===== src/rtl/button_frontend_if.sv =====
// Signal bundle between the pad-side button sources and the button front end.
// The master drives the raw buttons and sample tick; the slave returns the cleaned levels and events.
interface button_frontend_if #(
    parameter int NBTN = 7
);
    logic            tick;
    logic [NBTN-1:0] btn_raw;
    logic [NBTN-1:0] btn_level;
    logic            any_held;
    logic [NBTN-1:0] press_pulse;
    logic [2:0]      sel_code;
    logic            sel_valid;
    logic            multi;
    logic            release_all;

    modport master (
        output tick, btn_raw,
        input  btn_level, any_held, press_pulse, sel_code, sel_valid, multi, release_all
    );

    modport slave (
        input  tick, btn_raw,
        output btn_level, any_held, press_pulse, sel_code, sel_valid, multi, release_all
    );
endinterface


===== src/rtl/button_frontend.sv =====
// Push-button front end: two-flop synchroniser, tick-sampled debouncer, edge detect
// and a capture FSM that records which button opened the current press cycle.
module button_frontend #(
    parameter int NBTN      = 7,
    parameter int DEB_COUNT = 3
) (
    input  logic             clk,
    input  logic             rst,
    button_frontend_if.slave bus
);
    localparam int            CW       = $clog2(DEB_COUNT + 1);
    localparam logic [CW-1:0] CNT_LAST = CW'(DEB_COUNT - 1);

    typedef enum logic {IDLE, HELD} state_t;

    logic [NBTN-1:0] meta_q;
    logic [NBTN-1:0] sync_q;
    logic [NBTN-1:0] level_q;
    logic [NBTN-1:0] level_d;
    logic [NBTN-1:0] lvl_q;
    logic [CW-1:0]   cnt_q [NBTN];
    logic [CW-1:0]   cnt_d [NBTN];
    logic [NBTN-1:0] press;
    logic [2:0]      first_idx;
    logic            many;

    state_t          state_q;
    logic [2:0]      sel_code_q;
    logic            sel_valid_q;
    logic            multi_q;
    logic            release_all_q;

    always_ff @(posedge clk or posedge rst) begin
        if (rst) begin
            meta_q  <= '0;
            sync_q  <= '0;
            level_q <= '0;
            lvl_q   <= '0;
            for (int i = 0; i < NBTN; i++) begin
                cnt_q[i] <= '0;
            end
        end else begin
            meta_q  <= bus.btn_raw;
            sync_q  <= meta_q;
            level_q <= level_d;
            lvl_q   <= level_q;
            for (int i = 0; i < NBTN; i++) begin
                cnt_q[i] <= cnt_d[i];
            end
        end
    end

    // Any cycle where the synchronised input agrees with the level restarts the count,
    // so a glitch between ticks throws away the ticks already counted.
    always_comb begin
        level_d = level_q;
        for (int i = 0; i < NBTN; i++) begin
            cnt_d[i] = cnt_q[i];
            if (sync_q[i] == level_q[i]) begin
                cnt_d[i] = '0;
            end else if (bus.tick) begin
                if (cnt_q[i] == CNT_LAST) begin
                    level_d[i] = sync_q[i];
                    cnt_d[i]   = '0;
                end else begin
                    cnt_d[i] = cnt_q[i] + CW'(1);
                end
            end
        end
    end

    assign press = level_q & ~lvl_q;
    assign many  = ($countones(press) > 1);

    always_comb begin
        first_idx = '0;
        for (int i = NBTN - 1; i >= 0; i--) begin
            if (press[i]) begin
                first_idx = 3'(i);
            end
        end
    end

    // Selection registers keep their last capture after release until the next press cycle.
    always_ff @(posedge clk or posedge rst) begin
        if (rst) begin
            state_q       <= IDLE;
            sel_code_q    <= '0;
            sel_valid_q   <= 1'b0;
            multi_q       <= 1'b0;
            release_all_q <= 1'b0;
        end else begin
            release_all_q <= 1'b0;
            case (state_q)
                IDLE: begin
                    if (|press) begin
                        sel_code_q  <= first_idx;
                        sel_valid_q <= 1'b1;
                        multi_q     <= many;
                        state_q     <= HELD;
                    end
                end
                HELD: begin
                    if (|press) begin
                        multi_q <= 1'b1;
                    end else if (level_q == '0) begin
                        release_all_q <= 1'b1;
                        state_q       <= IDLE;
                    end
                end
                default: state_q <= IDLE;
            endcase
        end
    end

    assign bus.btn_level   = level_q;
    assign bus.any_held    = |level_q;
    assign bus.press_pulse = press;
    assign bus.sel_code    = sel_code_q;
    assign bus.sel_valid   = sel_valid_q;
    assign bus.multi       = multi_q;
    assign bus.release_all = release_all_q;
endmodule


===== src/flat_wrapper.sv =====
// flat-port wrapper written by rule: the top's interface ports become plain ports
module button_frontend_flat 
#(
    parameter int NBTN      = 7,
    parameter int DEB_COUNT = 3
)
  (clk, rst, bus_tick, bus_btn_raw, bus_btn_level, bus_any_held, bus_press_pulse, bus_sel_code, bus_sel_valid, bus_multi, bus_release_all);
  button_frontend_if #(.NBTN(NBTN)) bus_i ();
  input  logic clk;
  input  logic rst;
  input wire logic [$bits(bus_i.tick)-1:0] bus_tick;
  input wire logic [$bits(bus_i.btn_raw)-1:0] bus_btn_raw;
  output wire logic [$bits(bus_i.btn_level)-1:0] bus_btn_level;
  output wire logic [$bits(bus_i.any_held)-1:0] bus_any_held;
  output wire logic [$bits(bus_i.press_pulse)-1:0] bus_press_pulse;
  output wire logic [$bits(bus_i.sel_code)-1:0] bus_sel_code;
  output wire logic [$bits(bus_i.sel_valid)-1:0] bus_sel_valid;
  output wire logic [$bits(bus_i.multi)-1:0] bus_multi;
  output wire logic [$bits(bus_i.release_all)-1:0] bus_release_all;
  assign bus_i.tick = bus_tick;
  assign bus_i.btn_raw = bus_btn_raw;
  assign bus_btn_level = bus_i.btn_level;
  assign bus_any_held = bus_i.any_held;
  assign bus_press_pulse = bus_i.press_pulse;
  assign bus_sel_code = bus_i.sel_code;
  assign bus_sel_valid = bus_i.sel_valid;
  assign bus_multi = bus_i.multi;
  assign bus_release_all = bus_i.release_all;
  button_frontend #(.NBTN(NBTN), .DEB_COUNT(DEB_COUNT)) u_core (.clk(clk), .rst(rst), .bus(bus_i));
endmodule

===== config.mk =====
export PLATFORM = asap7
export DESIGN_NAME = button_frontend_flat
export DESIGN_NICKNAME = d
export VERILOG_FILES = /design/src/rtl/button_frontend_if.sv /design/src/rtl/button_frontend.sv /design/src/flat_wrapper.sv
export SDC_FILE = /design/constraint.sdc
export NUM_CORES = 1
export LEC_CHECK = 0
export BUFFER_PORTS_ARGS = -buffer_cell BUFx2_ASAP7_75t_R
export CAP_MARGIN = 20
export CORE_ASPECT_RATIO = 1.75
export CORE_UTILIZATION = 57
export CORNER = TC
export DETAILED_ROUTE_END_ITERATION = 10
export GPL_ROUTABILITY_DRIVEN = 0
export PLACE_DENSITY = 0.77
export SYNTH_ARGS = -nofsm -noshare
export SYNTH_HDL_FRONTEND = slang
export SYNTH_SLANG_ARGS = --single-unit

===== constraint.sdc =====
# times in ps, capacitances in fF
create_clock -name clk -period 275 [get_ports clk]
set_clock_uncertainty 15 [all_clocks]
set_input_delay 55 -clock clk [delete_from_list [all_inputs] [get_ports clk]]
set_output_delay 55 -clock clk [all_outputs]
set_load 5 [all_outputs]

===== asap7_excerpts/config.mk =====
# From asap7/config.mk (excerpt)
# The design's config.mk overrides what is set with ?=.
export DONT_USE_CELLS          = *x1p*_ASAP7* *xp*_ASAP7*
export DONT_USE_CELLS          += SDF* ICG*
export IO_PLACER_H             ?= M4
export IO_PLACER_V             ?= M5
export PLACE_DENSITY ?= 0.60
export MIN_ROUTING_LAYER       ?= M2
export MIN_CLK_ROUTING_LAYER   ?= M4
export MAX_ROUTING_LAYER       ?= M7

===== asap7_excerpts/tech.lef =====
# From asap7/lef/asap7_tech_1x_201209.lef (excerpt)
LAYER M2
  TYPE ROUTING ;
  DIRECTION HORIZONTAL ;
  WIDTH 0.018 ;
  PITCH 0.045 0.036 ;
END M2
LAYER M3
  TYPE ROUTING ;
  DIRECTION VERTICAL ;
  PITCH 0.036 ;
  WIDTH 0.018 ;
END M3
LAYER M4
  TYPE ROUTING ;
  DIRECTION HORIZONTAL ;
  PITCH 0.048 ;
  WIDTH 0.024 ;
END M4
LAYER M5
  TYPE ROUTING ;
  DIRECTION VERTICAL ;
  PITCH 0.048 ;
  WIDTH 0.024 ;
END M5
LAYER M6
  TYPE ROUTING ;
  DIRECTION HORIZONTAL ;
  PITCH 0.064 ;
  WIDTH 0.032 ;
END M6
LAYER M7
  TYPE ROUTING ;
  DIRECTION VERTICAL ;
  PITCH 0.064 ;
  WIDTH 0.032 ;
  TYPE ROUTING ;
  DIRECTION VERTICAL ;
END M7
# From asap7/lef/asap7sc7p5t_28_R_1x_220121a.lef (excerpt)
SITE asap7sc7p5t
  CLASS CORE ;
  SIZE 0.054 BY 0.270 ;
END asap7sc7p5t

===== asap7_excerpts/setRC.tcl =====
# From asap7/setRC.tcl (excerpt)
# kohm/um and fF/um, for estimates until the routed wires are extracted.
set_layer_rc -layer M2 -resistance 4.62311E-02 -capacitance 1.84542E-01
set_layer_rc -layer M3 -resistance 3.63251E-02 -capacitance 1.53955E-01
set_layer_rc -layer M4 -resistance 2.03083E-02 -capacitance 1.89434E-01
set_layer_rc -layer M5 -resistance 1.93005E-02 -capacitance 1.71593E-01
set_layer_rc -layer M6 -resistance 1.18619E-02 -capacitance 1.76146E-01
set_layer_rc -layer M7 -resistance 1.25311E-02 -capacitance 1.47030E-01
set_wire_rc -signal -resistance 3.23151E-02 -capacitance 1.73323E-01
set_wire_rc -clock -resistance 5.13971E-02 -capacitance 1.44549E-01

===== asap7_excerpts/cells.lib =====
/* Excerpt of the cell library that the flow read, with its values unchanged. It holds, for a
   selection of cell families, the type with the most instances after synthesis of run 1. Some cells
   of the worst setup path after layout of run 1 are included. Some of that path's arcs have their
   delay table, in full. Further tables are examples, with their first few index points only. All
   files have the units and conditions of the first. Other cells, attributes and tables are omitted.
   */
/* asap7/lib/NLDM/asap7sc7p5t_INVBUF_RVT_TT_nldm_220122.lib.gz */
library (asap7sc7p5t_INVBUF_RVT_TT_nldm_211120) {
  delay_model : table_lookup;
  capacitive_load_unit (1,ff);
  leakage_power_unit : "1pW";
  time_unit : "1ps";
  voltage_unit : "1V";
  nom_temperature : 25;
  nom_voltage : 0.7;
  operating_conditions (PVT_0P7V_25C) {
    process : 1;
    temperature : 25;
    voltage : 0.7;
  }
  lu_table_template (delay_template_7x7_x1) {
    variable_1 : input_net_transition;
    variable_2 : total_output_net_capacitance;
  }
  cell (BUFx3_ASAP7_75t_R) {
    area : 0.08748;
    pin (Y) {
      direction : output;
      function : "A";
      max_capacitance : 92.16;
      timing () {
        related_pin : "A";
        timing_sense : positive_unate;
        timing_type : combinational;
        cell_rise (delay_template_7x7_x1) {
          index_1 ("5, 10, 20, 40, 80, 160, 320");
          index_2 ("1.44, 2.88, 5.76, 11.52, 23.04, 46.08, 92.16");
          values ( \
            "15.3359, 17.743, 21.9643, 29.8402, 45.2127, 75.7325, 136.685", \
            "17.108, 19.5031, 23.7218, 31.6066, 46.9681, 77.5072, 138.462", \
            "20.3993, 22.7706, 26.961, 34.7612, 50.1283, 80.6707, 141.619", \
            "25.6271, 28.069, 32.3295, 40.228, 55.5787, 85.9752, 146.954", \
            "32.6833, 35.2581, 39.5581, 47.4627, 62.842, 93.3083, 154.336", \
            "41.9449, 44.8229, 49.3642, 57.2867, 72.6131, 103.187, 164.469", \
            "53.6869, 56.99, 62.0785, 70.2437, 85.4655, 115.86, 176.886" \
          );
        }
      }
    }
    pin (A) {
      direction : input;
      capacitance : 0.62959;
    }
  }
  cell (INVx1_ASAP7_75t_R) {
    area : 0.04374;
    leakage_power () {
      value : 51.1588;
    }
    pin (Y) {
      direction : output;
      function : "!A";
      max_capacitance : 46.08;
    }
    pin (A) {
      direction : input;
      capacitance : 0.619928;
    }
  }
}
/* asap7/lib/NLDM/asap7sc7p5t_OA_RVT_TT_nldm_211120.lib.gz */
library (asap7sc7p5t_OA_RVT_TT_nldm_211120) {
  cell (OA21x2_ASAP7_75t_R) {
    area : 0.10206;
    leakage_power () {
      value : 177.822;
    }
    pin (Y) {
      direction : output;
      function : "(A1 * B) + (A2 * B)";
      max_capacitance : 92.16;
    }
    pin (A1) {
      direction : input;
      capacitance : 0.554684;
    }
    pin (A2) {
      direction : input;
      capacitance : 0.584891;
    }
    pin (B) {
      direction : input;
      capacitance : 0.572654;
    }
  }
}
/* asap7/lib/NLDM/asap7sc7p5t_SEQ_RVT_TT_nldm_220123.lib */
library (asap7sc7p5t_SEQ_RVT_TT_nldm_220123) {
  lu_table_template (delay_template_7x7) {
    variable_1 : input_net_transition;
    variable_2 : total_output_net_capacitance;
  }
  power_lut_template (passive_power_template_7x1) {
    variable_1 : input_transition_time;
  }
  cell (DFFASRHQNx1_ASAP7_75t_R) {
    area : 0.37908;
    leakage_power () {
      value : 288.555;
    }
    pin (QN) {
      direction : output;
      function : "IQN";
      max_capacitance : 46.08;
      timing () {
        related_pin : "CLK";
        timing_sense : non_unate;
        timing_type : rising_edge;
        cell_rise (delay_template_7x7) {
          index_1 ("5, 10, 20, 40, 80, 160, 320");
          index_2 ("0.72, 1.44, 2.88, 5.76, 11.52, 23.04, 46.08");
          values ( \
            "51.286, 56.4726, 65.0016, 79.1087, 103.387, 149.391, 240.437", \
            "53.0107, 58.1956, 66.7304, 80.8384, 105.117, 151.12, 242.151", \
            "56.3661, 61.5683, 70.0939, 84.197, 108.496, 154.343, 245.679", \
            "61.9452, 67.1315, 75.668, 89.7751, 114.05, 160.054, 251.087", \
            "69.8395, 75.034, 83.5705, 97.6775, 121.97, 167.944, 259.157", \
            "80.5917, 85.7686, 94.3048, 108.414, 132.658, 178.637, 269.669", \
            "94.6007, 99.7828, 108.309, 122.414, 146.703, 192.672, 283.54" \
          );
        }
      }
    }
    pin (CLK) {
      direction : input;
      capacitance : 0.462899;
      internal_power () {
        when : "(!D * !RESETN * !SETN * !QN)";
        rise_power (passive_power_template_7x1) {
          index_1 ("5, 10, 20");
          values ( \
            "0.267014, 0.264108, 0.259228" \
          );
        }
      }
    }
    pin (D) {
      direction : input;
      capacitance : 0.561679;
    }
    pin (RESETN) {
      direction : input;
      capacitance : 0.73979;
    }
    pin (SETN) {
      direction : input;
      capacitance : 1.07945;
    }
    ff (IQN,IQNN) {
      clear : "!SETN";
      clocked_on : "CLK";
      next_state : "!D";
      preset : "!RESETN";
    }
  }
}
/* asap7/lib/NLDM/asap7sc7p5t_SIMPLE_RVT_TT_nldm_211120.lib.gz */
library (asap7sc7p5t_SIMPLE_RVT_TT_nldm_211120) {
  lu_table_template (delay_template_7x7_x1) {
    variable_1 : input_net_transition;
    variable_2 : total_output_net_capacitance;
  }
  cell (AND4x1_ASAP7_75t_R) {
    area : 0.10206;
    pin (Y) {
      direction : output;
      function : "(A * B * C * D)";
      max_capacitance : 46.08;
      timing () {
        related_pin : "B";
        timing_sense : positive_unate;
        timing_type : combinational;
        cell_rise (delay_template_7x7_x1) {
          index_1 ("5, 10, 20, 40, 80, 160, 320");
          index_2 ("0.72, 1.44, 2.88, 5.76, 11.52, 23.04, 46.08");
          values ( \
            "27.9987, 32.177, 39.1535, 51.4281, 74.5674, 120.1, 210.929", \
            "29.0644, 33.2194, 40.2012, 52.5087, 75.6358, 121.175, 212.004", \
            "31.2459, 35.3909, 42.3627, 54.6418, 77.7874, 123.332, 214.163", \
            "35.6354, 39.8292, 46.6872, 59.0501, 82.215, 127.782, 218.62", \
            "42.0412, 46.3338, 53.5603, 66.1227, 89.52, 135.085, 225.929", \
            "51.1618, 55.6198, 62.8849, 75.5051, 99.0719, 145.125, 235.973", \
            "64.4875, 69.4905, 77.0431, 90.1199, 113.503, 159.265, 250.59" \
          );
        }
      }
    }
    pin (A) {
      direction : input;
      capacitance : 0.59462;
    }
    pin (B) {
      direction : input;
      capacitance : 0.552521;
    }
    pin (C) {
      direction : input;
      capacitance : 0.549304;
    }
    pin (D) {
      direction : input;
      capacitance : 0.567779;
    }
  }
  cell (NOR2x1_ASAP7_75t_R) {
    area : 0.08748;
    leakage_power () {
      value : 82.0628;
    }
    pin (Y) {
      direction : output;
      function : "(!A * !B)";
      max_capacitance : 46.08;
    }
    pin (A) {
      direction : input;
      capacitance : 1.00136;
    }
    pin (B) {
      direction : input;
      capacitance : 1.01718;
    }
  }
}

Word level (Yosys, flattened, before mapping)

Cells that the tools add are included.

Output and inout bits: 21
Word-level logic and storage cells: 119
Register bits after elaboration: 49
Input port bits: 10

Bitwise logic cells: 10
Eq/ne operators: 16
Reduce and logical (&&, ||, !) cells: 19
Mux-type cells: 38
$add $sub $neg: 13
Magnitude comparators: 1

Operators with widths:

| kind                                                 | count |
|---|---|
| adder 32 bit                                         | 2 |
| 2-to-1 mux 2 bit                                     | 21 |
| adder 32 x 1 -> 32 bit                               | 1 |
| > comparator 32 x 2 -> 1 bit (second input constant) | 1 |
| 2-to-1 mux 3 bit                                     | 7 |
| AND reduction 3 bit                                  | 7 |
| adder 2 x 1 -> 2 bit (second input constant)         | 7 |
| == test 2 bit (second input constant)                | 7 |
| nonzero test 2 bit                                   | 7 |
| OR reduction 7 bit                                   | 2 |
| 2-to-1 mux 1 bit                                     | 8 |
| NOT 1 bit                                            | 8 |
| bitwise AND 7 bit                                    | 1 |
| == test 1 bit                                        | 7 |
| zero test 7 bit                                      | 1 |
| NOT 7 bit                                            | 1 |
| adder 1 x 1 -> 2 bit                                 | 3 |
| one-hot mux 1 bit (2 select lines)                   | 2 |
| AND reduction 2 bit                                  | 2 |
| != test 2 x 1 -> 1 bit (second input constant)       | 1 |
| != test 2 bit (second input constant)                | 1 |

Depth between registers and ports, before layout

Gate-level depths: netlist of run 1.

Depth after elaboration: 9
Gate-level depth with buffers: 6
Gate-level depth less buffers: 6

Worst setup path after synthesis of run 1

OpenSTA, ideal clock, no wires.

Path type: register to register
Start point: register u_core.level_q[6] (netlist: u_core.bus.btn_level[6])
End point: register u_core.multi_q (netlist: u_core.bus.multi)
Arrival time: 229.1 ps
Period minus slack after synthesis: 265.9 ps
Data required time: 238.3 ps
Buffers on the path: 0
Library setup time: 21.7 ps
Setup slack: 9.1 ps
Stages on the path, launching flop included: 7
Cell sequence: DFFASRHQNx1 INVx5 NAND2x1 INVx1 OR3x1 AO21x1 AND4x2

Cells in the longest elaborated chain, start to end: 6
Elaborated cells between the ends (all ways): 10
Classes of those cells: 2 x add/sub; 1 x order compare; 2 x eq/ne; 2 x mux; 1 x bitwise; 2 x reduce/logical

RTL lines:

| element                                      | line                  | RTL |
|---|---|---|
| start, declared                              | button_frontend.sv:18 | `logic [NBTN-1:0] level_q;` |
| start signal, assigned                       | button_frontend.sv:45 | `level_q <= level_d;` |
| bitwise AND 7 bit (*)                        | button_frontend.sv:72 | `assign press = level_q & ~lvl_q;` |
| net bus_press_pulse[6]                       | flat_wrapper.sv:15    | `output wire logic [$bits(bus_i.press_pulse)-1:0] bus_press_pulse;` |
| adder 32 x 1 -> 32 bit (not written as such) | button_frontend.sv:73 | `assign many = ($countones(press) > 1);` |
| adder 32 bit (not written as such)           | button_frontend.sv:73 |  |
| > comparator 32 x 2 -> 1 bit                 | button_frontend.sv:73 |  |
| 2-to-1 mux 1 bit                             | button_frontend.sv:96 | `if (\|press) begin` |
| one-hot mux 1 bit (2 select lines)           | button_frontend.sv:94 | `case (state_q)` |
| end signal, assigned                         | button_frontend.sv:99 | `multi_q <= many;` |
| end, declared                                | button_frontend.sv:30 | `logic multi_q;` |

Mark *: on every way through the listed nets, which the timed path passes. The rest lies on a longest branch. The select of a mux whose other input is x is not followed.
A chain may end at the register's enable or synchronous reset.

Worst setup path after layout of run 1

Start point: register u_core.level_q[5] (netlist: u_core.bus.btn_level[5])
End point: output port bus_any_held

Cells in the longest elaborated chain, start to end: 1

RTL lines:

| element            | line                   | RTL |
|---|---|---|
| OR reduction 7 bit | button_frontend.sv:117 | `assign bus.any_held = \|level_q;` |
| end, declared      | flat_wrapper.sv:14     | `output wire logic [$bits(bus_i.any_held)-1:0] bus_any_held;` |

Every way passes these cells.

Cells and area after synthesis of run 1, for the excerpt's cell types

Instances and area:

| cell type        | count | area of all instances (µm²) |
|---|---|---|
| DFFASRHQNx1      | 49    | 18.575 |
| INVx1            | 37    | 1.618 |
| NOR2x1           | 22    | 1.925 |
| OA21x2           | 19    | 1.939 |
| AND4x1           | 4     | 0.408 |
| other types (23) | 80    | 8.354 |
| total            | 211   | 32.820 |

Cell delays on the worst setup path of the routed design of run 1

Loads are pin plus wire capacitance. Wire resistance can move a delay away from a plain table lookup.

Path type: register to output
Clock arrival at the launching flip-flop: 54.4 ps

Arc by arc:

| cell type   | arc       | edge in and out | input wire delay (ps) | input transition (ps) | fanout | output load (fF) | arc delay (ps) | arrival at the output (ps) |
|---|---|---|---|---|---|---|---|---|
| DFFASRHQNx1 | CLK to QN | rise to rise    | 0.0                   | 39.9                  | 2      | 1.47             | 67.2           | 121.6 |
| BUFx3       | A to Y    | rise to rise    | 0.2                   | 26.5                  | 2      | 2.01             | 23.0           | 144.7 |
| AND4x1      | B to Y    | rise to rise    | 0.3                   | 10.9                  | 2      | 1.69             | 34.6           | 179.6 |
| NAND2x1     | A to Y    | rise to fall    | 0.1                   | 23.7                  | 1      | 0.85             | 11.6           | 191.3 |
| BUFx3       | A to Y    | fall to fall    | 0.1                   | 12.0                  | 1      | 5.10             | 24.0           | 215.4 |

Arrival time: 215.8 ps
Data required time: 205.0 ps
Setup slack: -10.8 ps

==> results of run 1 <==
[Yosys cell counts]
cell,n
AO21x1,4
NAND2x2,1
OA211x2,1
NOR2x1,22
OA222x2,1
DFFASRHQNx1,49
AO31x2,1
INVx1,37
AO22x1,2
AOI22x1,3
INVx3,3
OR5x1,2
OR3x1,8
OA21x2,19
XOR2x2,7
INVx4,1
BUFx2,3
NAND2x1,6
AND2x4,1
AOI21x1,7
INVx5,2
AND4x2,2
AND2x2,3
INVx2,2
AND4x1,4
AND3x1,16
TIEHIx1,1
OR4x1,3
[layout by cell type (no fill, tap or decap), types with 3 or more instances in the layout]
cell type / n
INVx4: 4
OR4x1: 3
XOR2x2: 7
BUFx6f: 9
AO21x1: 4
BUFx3: 23
AND2x4: 4
AOI21x1: 7
OR3x1: 8
OA21x2: 19
NOR2x1: 22
AND4x1: 4
BUFx2: 42
INVx1: 34
DFFASRHQNx1: 49
AND3x1: 16
INVx3: 3
NAND2x1: 4
NAND2x2: 3
AOI22x1: 3
TIEHIx1: 49
[cell type report]
type,instances,area [µm²],share of cell area
flip-flops and latches,49,18.6,0.424
inverters,45,2.38,0.0543
tie cells,49,2.14,0.0490
clock buffers,7,0.612,0.0140
repair buffers,68,5.95,0.136
well taps,72,2.10,0.0480
multi-input cells,113,12.0,0.275
[timing repair]
item | 4_1_cts | 5_1_grt
hold buffers | 14 | 0
setup endpoints to repair | 4 | 8
pin swaps | 2 | 0
endpoints found under the hold margin | 7 | 0
gates resized for setup | 9 | 26
setup buffers | 8 | 9
[through the flow]
stage	instances	utilization	setup WS [ps]	power, W
floorplan	259	-	9.13	0.000656
detailed placement	365	0.720	28.6	0.000749
global placement	365	0.720	30.4	0.000744
CTS	394	0.766	-18.3	0.000877
finish	403	0.794	-10.8	0.000941
global route	403	0.794	-19.7	0.000973
[logic make-up (layout without fill, tap and decap cells)]
family | Yosys count | after routing
and+or+nand+nor | 68 | 68
DFF | 49 | 49
buffers and inverters | 48 | 120
AOI/OAI and AO/OA | 38 | 38
xor gates and xnor gates | 7 | 7
other | 1 | 49
[flip-flops by register name, indices dropped and copies added, names as in the netlist]
register / count
u_core.lvl_q: 7
u_core.meta_q: 7
u_core.bus.sel_valid: 1
u_core.state_q: 1
u_core.bus.release_all: 1
u_core.cnt_q: 14
u_core.bus.multi: 1
u_core.bus.btn_level: 7
u_core.bus.sel_code: 3
u_core.sync_q: 7
[power groups by stage]
stage | clock network, W | logic, W | registers [W]
2_1_floorplan | 0 | 0.000305 | 0.000351
3_3_place_gp | 0 | 0.000397 | 0.000347
3_5_place_dp | 0 | 0.000400 | 0.000348
4_1_cts | 0.0000962 | 0.000444 | 0.000336
5_1_grt | 0.000102 | 0.000532 | 0.000339
6_report | 0.0000952 | 0.000512 | 0.000334
[metal layers]
layer | GRT usage | vias to the layer above | share of wire
M1 | - | 869 | -
M2 | 0.119 | 1178 | 0.29
M3 | 0.174 | 99 | 0.59
M4 | 0.0212 | 21 | 0.081
M5 | 0.0279 | 0 | 0.038
M6 | 0 | 0 | 0
M7 | 0 | - | 0
[worst paths after layout]
| path | from | endpoint | slack, ps | cells past startpoint |
|---|---|---|---|---|
| max | u_core.bus.btn_level[5] | bus_any_held | -11 | 4 |
| min | rst | u_core.lvl_q[4] | -2 | 3 |
| max reg2reg | u_core.bus.btn_level[2] | u_core.bus.multi | 10 | 7 |
| min reg2reg | u_core.meta_q[3] | u_core.sync_q[3] | 25 | 1 |
| max in group asynchronous | rst | u_core.sync_q[1] | 204 | 3 |
| min in group clk | bus_btn_raw[3] | u_core.meta_q[3] | 12 | 3 |
[critical path: cells and delay by family (launching register included)]
family,cells,cell delay [ps]
buffers and inverters,2,47
AND/OR/NAND/NOR,2,46
flip-flops,1,67
==> flow_metrics.env, run 1 <==
export IMPL_drive_above_1_share=0.375
export IMPL_layout_worst_path_cycle_share=1.04
export IMPL_clkLatencyLatePin_ps=56
export IMPL_synth_top_cells_by_area="DFFASRHQNx1 (57%), OA21x2 (5.9%), NOR2x1 (5.9%)"
export IMPL_place_hpwl_um=385
export IMPL_p_switching_w=0.000383
export IMPL_required_ps=205
export IMPL_yosys_warnings=1
export IMPL_crit_slowest_cell="DFFASRHQNx1"
export IMPL_track_usage=0.0716
export IMPL_drt_iter0_drc=42
export IMPL_synth_compound_area_frac=0.132
export IMPL_wl_m2_um=154
export IMPL_synth_cell_types=28
export IMPL_htreeDepth=2
export IMPL_cp_arrival_ps=216
export IMPL_p_leak_nw=29.4
export IMPL_fin_crit_ps=286
export IMPL_drt_pass1_iterations=3
export IMPL_violations="negative hold slack, negative setup slack"
export IMPL_grt_max_degree=50
export IMPL_start_util=0.596
export IMPL_outcome="finished, violations left"
export IMPL_nFillCells=274
export IMPL_wl_per_cell_um=1.32
export IMPL_relSlewSlack=0.687
export IMPL_start_kind="register"
export IMPL_ioPinCount=31
export IMPL_yosys_area_top_type="DFFASRHQNx1"
export IMPL_cp_common_cell="BUFx3"
export IMPL_fin_hold_ws_ps=-2.25
export IMPL_worst_pin_slew_ps=100
export IMPL_dpl_instance_area_um2=39.7
export IMPL_tritoncts="built"
export IMPL_clock_path_buffers=2
export IMPL_overflow=0
export IMPL_hold_path_class="in -> async"
export IMPL_hold_violations=3
export IMPL_die_w_um=7.74
export IMPL_fp_dieH_um=12.0
export IMPL_drc=0
export IMPL_combinationalPowerShare=0.544
export IMPL_switching_share=0.407
export IMPL_grt_pass1_vias=2061
export IMPL_ant_nets=0
export IMPL_synthCells=211
export IMPL_synth_top_cell_area_share=0.566
export IMPL_cp_cell_sequence="BUFx3, AND4x1, NAND2x1, BUFx3"
export IMPL_core_region_area_um2=55.1
export IMPL_finalWirelength_um=533
export IMPL_p_per_area_nw_per_um2=21500
export IMPL_ys_seq_area_frac=0.566
export IMPL_wl_m3_um=315
export IMPL_avgSynthCellArea_um2=0.156
export IMPL_ir_worst_vdd_mv=12.7
export IMPL_drv_slew=0
export IMPL_critPathKind="reg -> out"
export IMPL_clk_pin_slew_ps=40
export IMPL_p_int_w=0.000558
export IMPL_route_detailed_vias_per_inst=5.38
export IMPL_rows=36
export IMPL_fmax_mhz=3500
export IMPL_cts_sinks=49
export IMPL_wl_m4_um=43
export IMPL_synth_simple_area_share=0.191
export IMPL_crit_path_max_fanout=2
export IMPL_finalSetupTns_ps=-10.8
export IMPL_postLayoutCellArea_um2=43.8
export IMPL_synth_xor_area_frac=0.0342
export IMPL_maxCapViolCount=0
export IMPL_grt_pass1_wl_um=864
export IMPL_seq_power_share=0.355
export IMPL_worst_setup_path_end_kind="primary output"
export IMPL_mappedNetlistArea_um2=32.8
export IMPL_finalSetupViolCount=1
export IMPL_rsz0062_at_grt="yes"
export IMPL_yosys_register_bits=49
export IMPL_dieArea_um2=93.1
export IMPL_clkPwrFrac=0.101
export IMPL_area_growth_pct=33.4
export IMPL_numCtsBuffers=5
export IMPL_yosys_area_share_adder=0
export IMPL_port_buffers=30
export IMPL_layout_nets=341
export IMPL_slowest_delay_ps=67
export IMPL_synth_comb_area_leader="simple AND/OR/NAND/NOR gates"
export IMPL_vias=2167
export IMPL_finalWorstSetupSlack_ps=-10.8
export IMPL_clock_root_buffer="BUFx2"
export IMPL_n_antenna_cell=0
(Power assumes the default switching activity.)
==> run 2: changes to the inputs <==
- ABC_AREA: default -> 1
==> flow_metrics.env, run 2 <==
export IMPL_outcome="finished, violations left"
export IMPL_violations="negative setup slack"
export IMPL_dieArea_um2=91.7
export IMPL_yosys_register_bits=49
export IMPL_wl_m4_um=37
export IMPL_required_ps=205
export IMPL_synthMostInstantiatedCell="DFFASRHQNx1"
export IMPL_layout_common_cells="DFFASRHQNx1 (49), TIEHIx1 (49), BUFx2 (39)"
export IMPL_fp_dieH_um=11.9
export IMPL_area_growth_pct=38.3
export IMPL_worst_pin_slew_ps=77.9
export IMPL_drive_above_1_share=0.398
export IMPL_finalWorstSetupSlack_ps=-20.5
export IMPL_min_to="u_core.meta_q[5]"
export IMPL_fin_crit_ps=295
export IMPL_grt_max_degree=50
export IMPL_numCtsBuffers=5
export IMPL_hold_violations=0
export IMPL_start_util=0.590
export IMPL_worst_setup_path_end_kind="primary output"
export IMPL_r2r_start="u_core.bus.btn_level[0]"
export IMPL_largest_register="u_core.cnt_q"
export IMPL_die_w_um=7.68
export IMPL_hold_path_class="in -> reg"
export IMPL_async_flop_share=1.00
export IMPL_ys_flop_type="DFFASRHQNx1"
export IMPL_vias=2122
export IMPL_fmax_mhz=3380
export IMPL_cts_sinks=49
export IMPL_layout_worst_path_cycle_share=1.07
export IMPL_hp_start="bus_btn_raw[5]"
export IMPL_synth_top_cells_by_area="DFFASRHQNx1 (58%), NAND2x1 (6.3%), INVx1 (4.8%)"
export IMPL_p_leak_nw=30.8
export IMPL_synth_top_cell_area_share=0.577
export IMPL_critPathKind="reg -> out"
export IMPL_reg2reg_to="u_core.bus.multi"
export IMPL_ant_nets=0
export IMPL_place_hpwl_um=376
export IMPL_avgSynthCellArea_um2=0.157
export IMPL_port_buffers=30
export IMPL_ys_seq_area_frac=0.577
export IMPL_rsz0062_at_grt="yes"
export IMPL_synth_top_cells_by_count="DFFASRHQNx1 (49), INVx1 (35), NAND2x1 (23)"
export IMPL_maxCapViolCount=0
export IMPL_drt_iter0_drc=50
export IMPL_finalWirelength_um=540
export IMPL_mappedNetlistArea_um2=32.2
export IMPL_cp_arrival_ps=225
export IMPL_wl_m3_um=322
export IMPL_fin_hold_ws_ps=8.54
export IMPL_drt_pass1_iterations=2
export IMPL_n_antenna_cell=0
export IMPL_relSlewSlack=0.757
export IMPL_yosys_warnings=1
export IMPL_synthCells=205
export IMPL_largest_reg_flops=14
export IMPL_p_per_area_nw_per_um2=22300
export IMPL_reg2reg_depth=8
export IMPL_track_usage=0.0735
export IMPL_ir_worst_vdd_mv=12.7
export IMPL_grt_pass1_vias=2108
export IMPL_layout_nets=348
export IMPL_synth_cell_types=22
export IMPL_clock_root_buffer="BUFx2"
export IMPL_yosys_area_top_type="DFFASRHQNx1"
export IMPL_clk_pin_slew_ps=44
export IMPL_wl_m2_um=162
export IMPL_finalSetupViolCount=2
export IMPL_start_kind="register"
export IMPL_rrSetupSlack_ps=9
export IMPL_drv_slew=0
export IMPL_overflow=0
export IMPL_nFillCells=259
export IMPL_clock_path_buffers=2
export IMPL_rows=36
export IMPL_hold_depth=3
export IMPL_clkLatencyLatePin_ps=57
export IMPL_ioPinCount=31
export IMPL_core_region_area_um2=54.6
export IMPL_dp_slack_ps=24.2
export IMPL_drc=0
export IMPL_power_total_w=0.000994
export IMPL_grt_pass1_wl_um=873
export IMPL_crit_path_max_fanout=2
export IMPL_tritoncts="built"
export IMPL_route_detailed_vias_per_inst=5.16
export IMPL_wl_per_cell_um=1.31
export IMPL_htreeDepth=2
[run 2: changes by cell type in the layout (fill, tap and decap cells not counted), moves of 8 or more]
| cell | change |
|---|---|
| AO21x1 | +9 |
| BUFx3 | +12 |
| INVx2 | +8 |
| NAND2x1 | +17 |
| NOR2x1 | -16 |
| OA21x2 | -12 |
| OAI21x1 | +9 |
[run 2: area by class of cell]
cell class	instances	area, µm²	share of cell area
multi-input combinational	110	11.6	0.261
tap	72	2.10	0.0472
clock inverter	1	0.0729	0.00164
timing repair buffer	80	7.25	0.163
clock buffer	7	0.612	0.0138
inverter	43	2.16	0.0485
sequential	49	18.6	0.417
tie	49	2.14	0.0481
[run 2: stage by stage]
step           TNS (ps)   util  cell area [µm²]  std cells
2_1_floorplan         0      -             34.3        253
3_3_place_gp          0  0.721             39.4        362
3_5_place_dp          0  0.721             39.4        362
4_1_cts           -17.9  0.776             42.4        393
5_1_grt           -65.3  0.815             44.5        411
6_report          -27.6  0.815             44.5        411
[run 2: worst max-delay path by stage]
stage                                        from                endpoint  slack, ps  cells after the start
after floorplan           u_core.bus.btn_level[5]  u_core.bus.sel_code[0]         13                      7
after global placement    u_core.bus.btn_level[0]  u_core.bus.sel_code[0]         29                      6
after detailed placement  u_core.bus.btn_level[0]  u_core.bus.sel_code[0]         24                      6
after CTS                 u_core.bus.btn_level[1]            bus_any_held        -18                      4
after global routing      u_core.bus.btn_level[3]            bus_any_held        -30                      4
final                     u_core.bus.btn_level[3]            bus_any_held        -20                      4
[run 2: worst max-delay path, stage by stage (launching register included)]
cell and delay [ps]:
DFFASRHQNx1 70, BUFx3 24, AND4x1 34, NAND2x1 14
BUFx3 25
[run 2: logic make-up after synthesis]
logic type      count (synthesis)  share of synthesized area
simple gates                   61                      0.183
flops                          49                      0.577
buf+inv                        45                     0.0666
compound gates                 43                      0.142
xor+xnor                        6                     0.0299
other cells                     1                    0.00136
[run 2: repair_timing]
item / 4_1_cts / 5_1_grt
setup buffers: 10 / 18
gates resized for setup: 19 / 27
endpoints found under the setup margin: 9 / 11
hold endpoints to repair: 7 / 11
hold buffers: 14 / 1
pin swaps: 3 / 4
[run 2: power by group]
group | switching, W | total, W | internal, W
Combinational | 0.000300 | 0.000575 | 0.000275
Clock | 0.0000633 | 0.0000992 | 0.0000358
Sequential | 0.0000486 | 0.000320 | 0.000271
[run 2: metal layers]
layer	track usage	vias up	share of wire
M4	0.0231	18	0.069
M5	0.0288	0	0.033
M6	0	0	0
M1	-	855	-
M7	0	-	0
M3	0.170	81	0.60
M2	0.134	1168	0.30
==> run 3: changes to the inputs <==
- CORE_UTILIZATION: 57 -> 58
- PLACE_DENSITY: 0.77 -> 0.78
==> flow_metrics.env, run 3 (synthesized netlist as in run 2, its figures left out) <==
export IMPL_drt_iter0_drc=39
export IMPL_ioPinCount=31
export IMPL_clkLatencyLatePin_ps=55
export IMPL_htreeDepth=2
export IMPL_finalWirelength_um=540
export IMPL_finalSetupViolCount=2
export IMPL_postLayoutCellArea_um2=44.4
export IMPL_fin_crit_ps=290
export IMPL_r2r_start="u_core.bus.btn_level[3]"
export IMPL_track_usage=0.0744
export IMPL_start_kind="register"
export IMPL_vias=2146
export IMPL_wl_m2_um=160
export IMPL_worst_setup_path_end_kind="primary output"
export IMPL_port_buffers=30
export IMPL_dpl_instance_area_um2=39.3
export IMPL_fp_dieH_um=11.9
export IMPL_largest_register="u_core.cnt_q"
export IMPL_maxCapViolCount=0
export IMPL_grt_pass1_vias=2067
export IMPL_route_detailed_vias_per_inst=5.21
export IMPL_rsz0062_at_grt="yes"
export IMPL_violations="negative setup slack"
export IMPL_wl_m3_um=319
export IMPL_switching_share=0.416
export IMPL_cts_sinks=49
export IMPL_p_int_w=0.000580
export IMPL_tritoncts="built"
export IMPL_seq_area_um2=18.6
export IMPL_grt_pass1_wl_um=860
export IMPL_crit_path_max_fanout=2
export IMPL_outcome="finished, violations left"
export IMPL_critPathLaunch="u_core.bus.btn_level[1]"
export IMPL_ir_worst_vdd_mv=12.1
export IMPL_largest_reg_flops=14
export IMPL_core_region_area_um2=54.1
export IMPL_dieArea_um2=90.5
export IMPL_area_growth_pct=38.0
export IMPL_p_leak_nw=30.5
export IMPL_cp_arrival_ps=220
export IMPL_seq_power_share=0.324
export IMPL_layout_nets=349
export IMPL_clock_path_buffers=2
export IMPL_clkPwrFrac=0.099
export IMPL_drive_above_1_share=0.406
export IMPL_required_ps=205
export IMPL_n_antenna_cell=0
export IMPL_clock_root_buffer="BUFx2"
export IMPL_p_switching_w=0.000413
export IMPL_layout_worst_path_cycle_share=1.06
export IMPL_clk_pin_slew_ps=41
export IMPL_wl_m4_um=41
export IMPL_combinationalPowerShare=0.578
export IMPL_rows=36
export IMPL_p_per_area_nw_per_um2=22400
export IMPL_hold_path_class="in -> reg"
export IMPL_overflow=0
export IMPL_fmax_mhz=3450
export IMPL_place_hpwl_um=390
export IMPL_die_w_um=7.63
export IMPL_relSlewSlack=0.692
export IMPL_drc=0
export IMPL_drv_slew=0
export IMPL_grt_max_degree=28
export IMPL_hp_start="bus_btn_raw[4]"
export IMPL_worst_pin_slew_ps=98.5
export IMPL_wl_per_cell_um=1.31
export IMPL_ant_nets=0
export IMPL_nFillCells=259
export IMPL_start_util=0.595
export IMPL_multi_input_area_um2=11.7
export IMPL_hold_violations=0
export IMPL_drt_pass1_iterations=2
export IMPL_numCtsBuffers=5
export IMPL_critPathKind="reg -> out"
export IMPL_layout_common_cells="DFFASRHQNx1 (49), TIEHIx1 (49), BUFx2 (40)"
export IMPL_dp_slack_ps=22.9
export IMPL_finalWorstSetupSlack_ps=-15.2
## run 3: worst paths after layout
kind / endpoint / slack [ps] / cells past startpoint
worst min-delay path: u_core.meta_q[4] / 10 / 3
worst max-delay path: bus_any_held / -15 / 4
worst min register to register: u_core.sync_q[3] / 30 / 1
max in group asynchronous: u_core.cnt_q[10] / 149 / 4
min in group asynchronous: u_core.bus.release_all / 13 / 3
worst max register to register: u_core.bus.sel_code[1] / 6 / 8
## run 3: routing by layer
| metal | global-route usage | part of all wire |
|---|---|---|
| M6 | 0 | 0 |
| M3 | 0.180 | 0.59 |
| M2 | 0.127 | 0.30 |
| M5 | 0.0297 | 0.035 |
| M7 | 0 | 0 |
| M4 | 0.0210 | 0.076 |
## run 3: area by class of cell
cell class              count  share of cell area
flip-flops and latches     49               0.418
multi-input cells         110               0.263
clock buffers               7              0.0138
inverters                  43              0.0479
repair buffers             81               0.160
well taps                  72              0.0473
clock inverters             1             0.00164
tie cells                  49              0.0483
## run 3: through the flow
step           instances  power, W  utilization  setup TNS, ps  hold slack, ps
2_1_floorplan        253  0.000674            -              0            29.6
3_3_place_gp         362  0.000759        0.727              0            31.7
3_5_place_dp         362  0.000767        0.727              0            32.6
4_1_cts              394  0.000908        0.782          -16.3            8.81
5_1_grt              412   0.00103        0.821          -49.9            7.65
6_report             412  0.000993        0.821          -20.1            10.3
## run 3: critical path, stage by stage (launching register included)
cell and delay, ps:
DFFASRHQNx1 67, BUFx3 23, AND4x1 35, NAND2x1 13, BUFx3 25
## run 3: repair_timing
| action | 4_1_cts | 5_1_grt |
|---|---|---|
| endpoints found under the hold margin | 25 | 0 |
| pin swaps | 4 | 7 |
| endpoints found under the setup margin | 9 | 15 |
| setup buffers | 11 | 19 |
| gates resized for setup | 18 | 19 |
| hold buffers | 15 | 0 |
## run 3: power groups by stage
stage                     logic (W)  clock network (W)  registers [W]
after detailed placement   0.000433                  0       0.000333
after global placement     0.000428                  0       0.000331
final                      0.000573          0.0000981       0.000321
after global routing       0.000597           0.000104       0.000325
after CTS                  0.000488          0.0000992       0.000321
after floorplan            0.000340                  0       0.000334
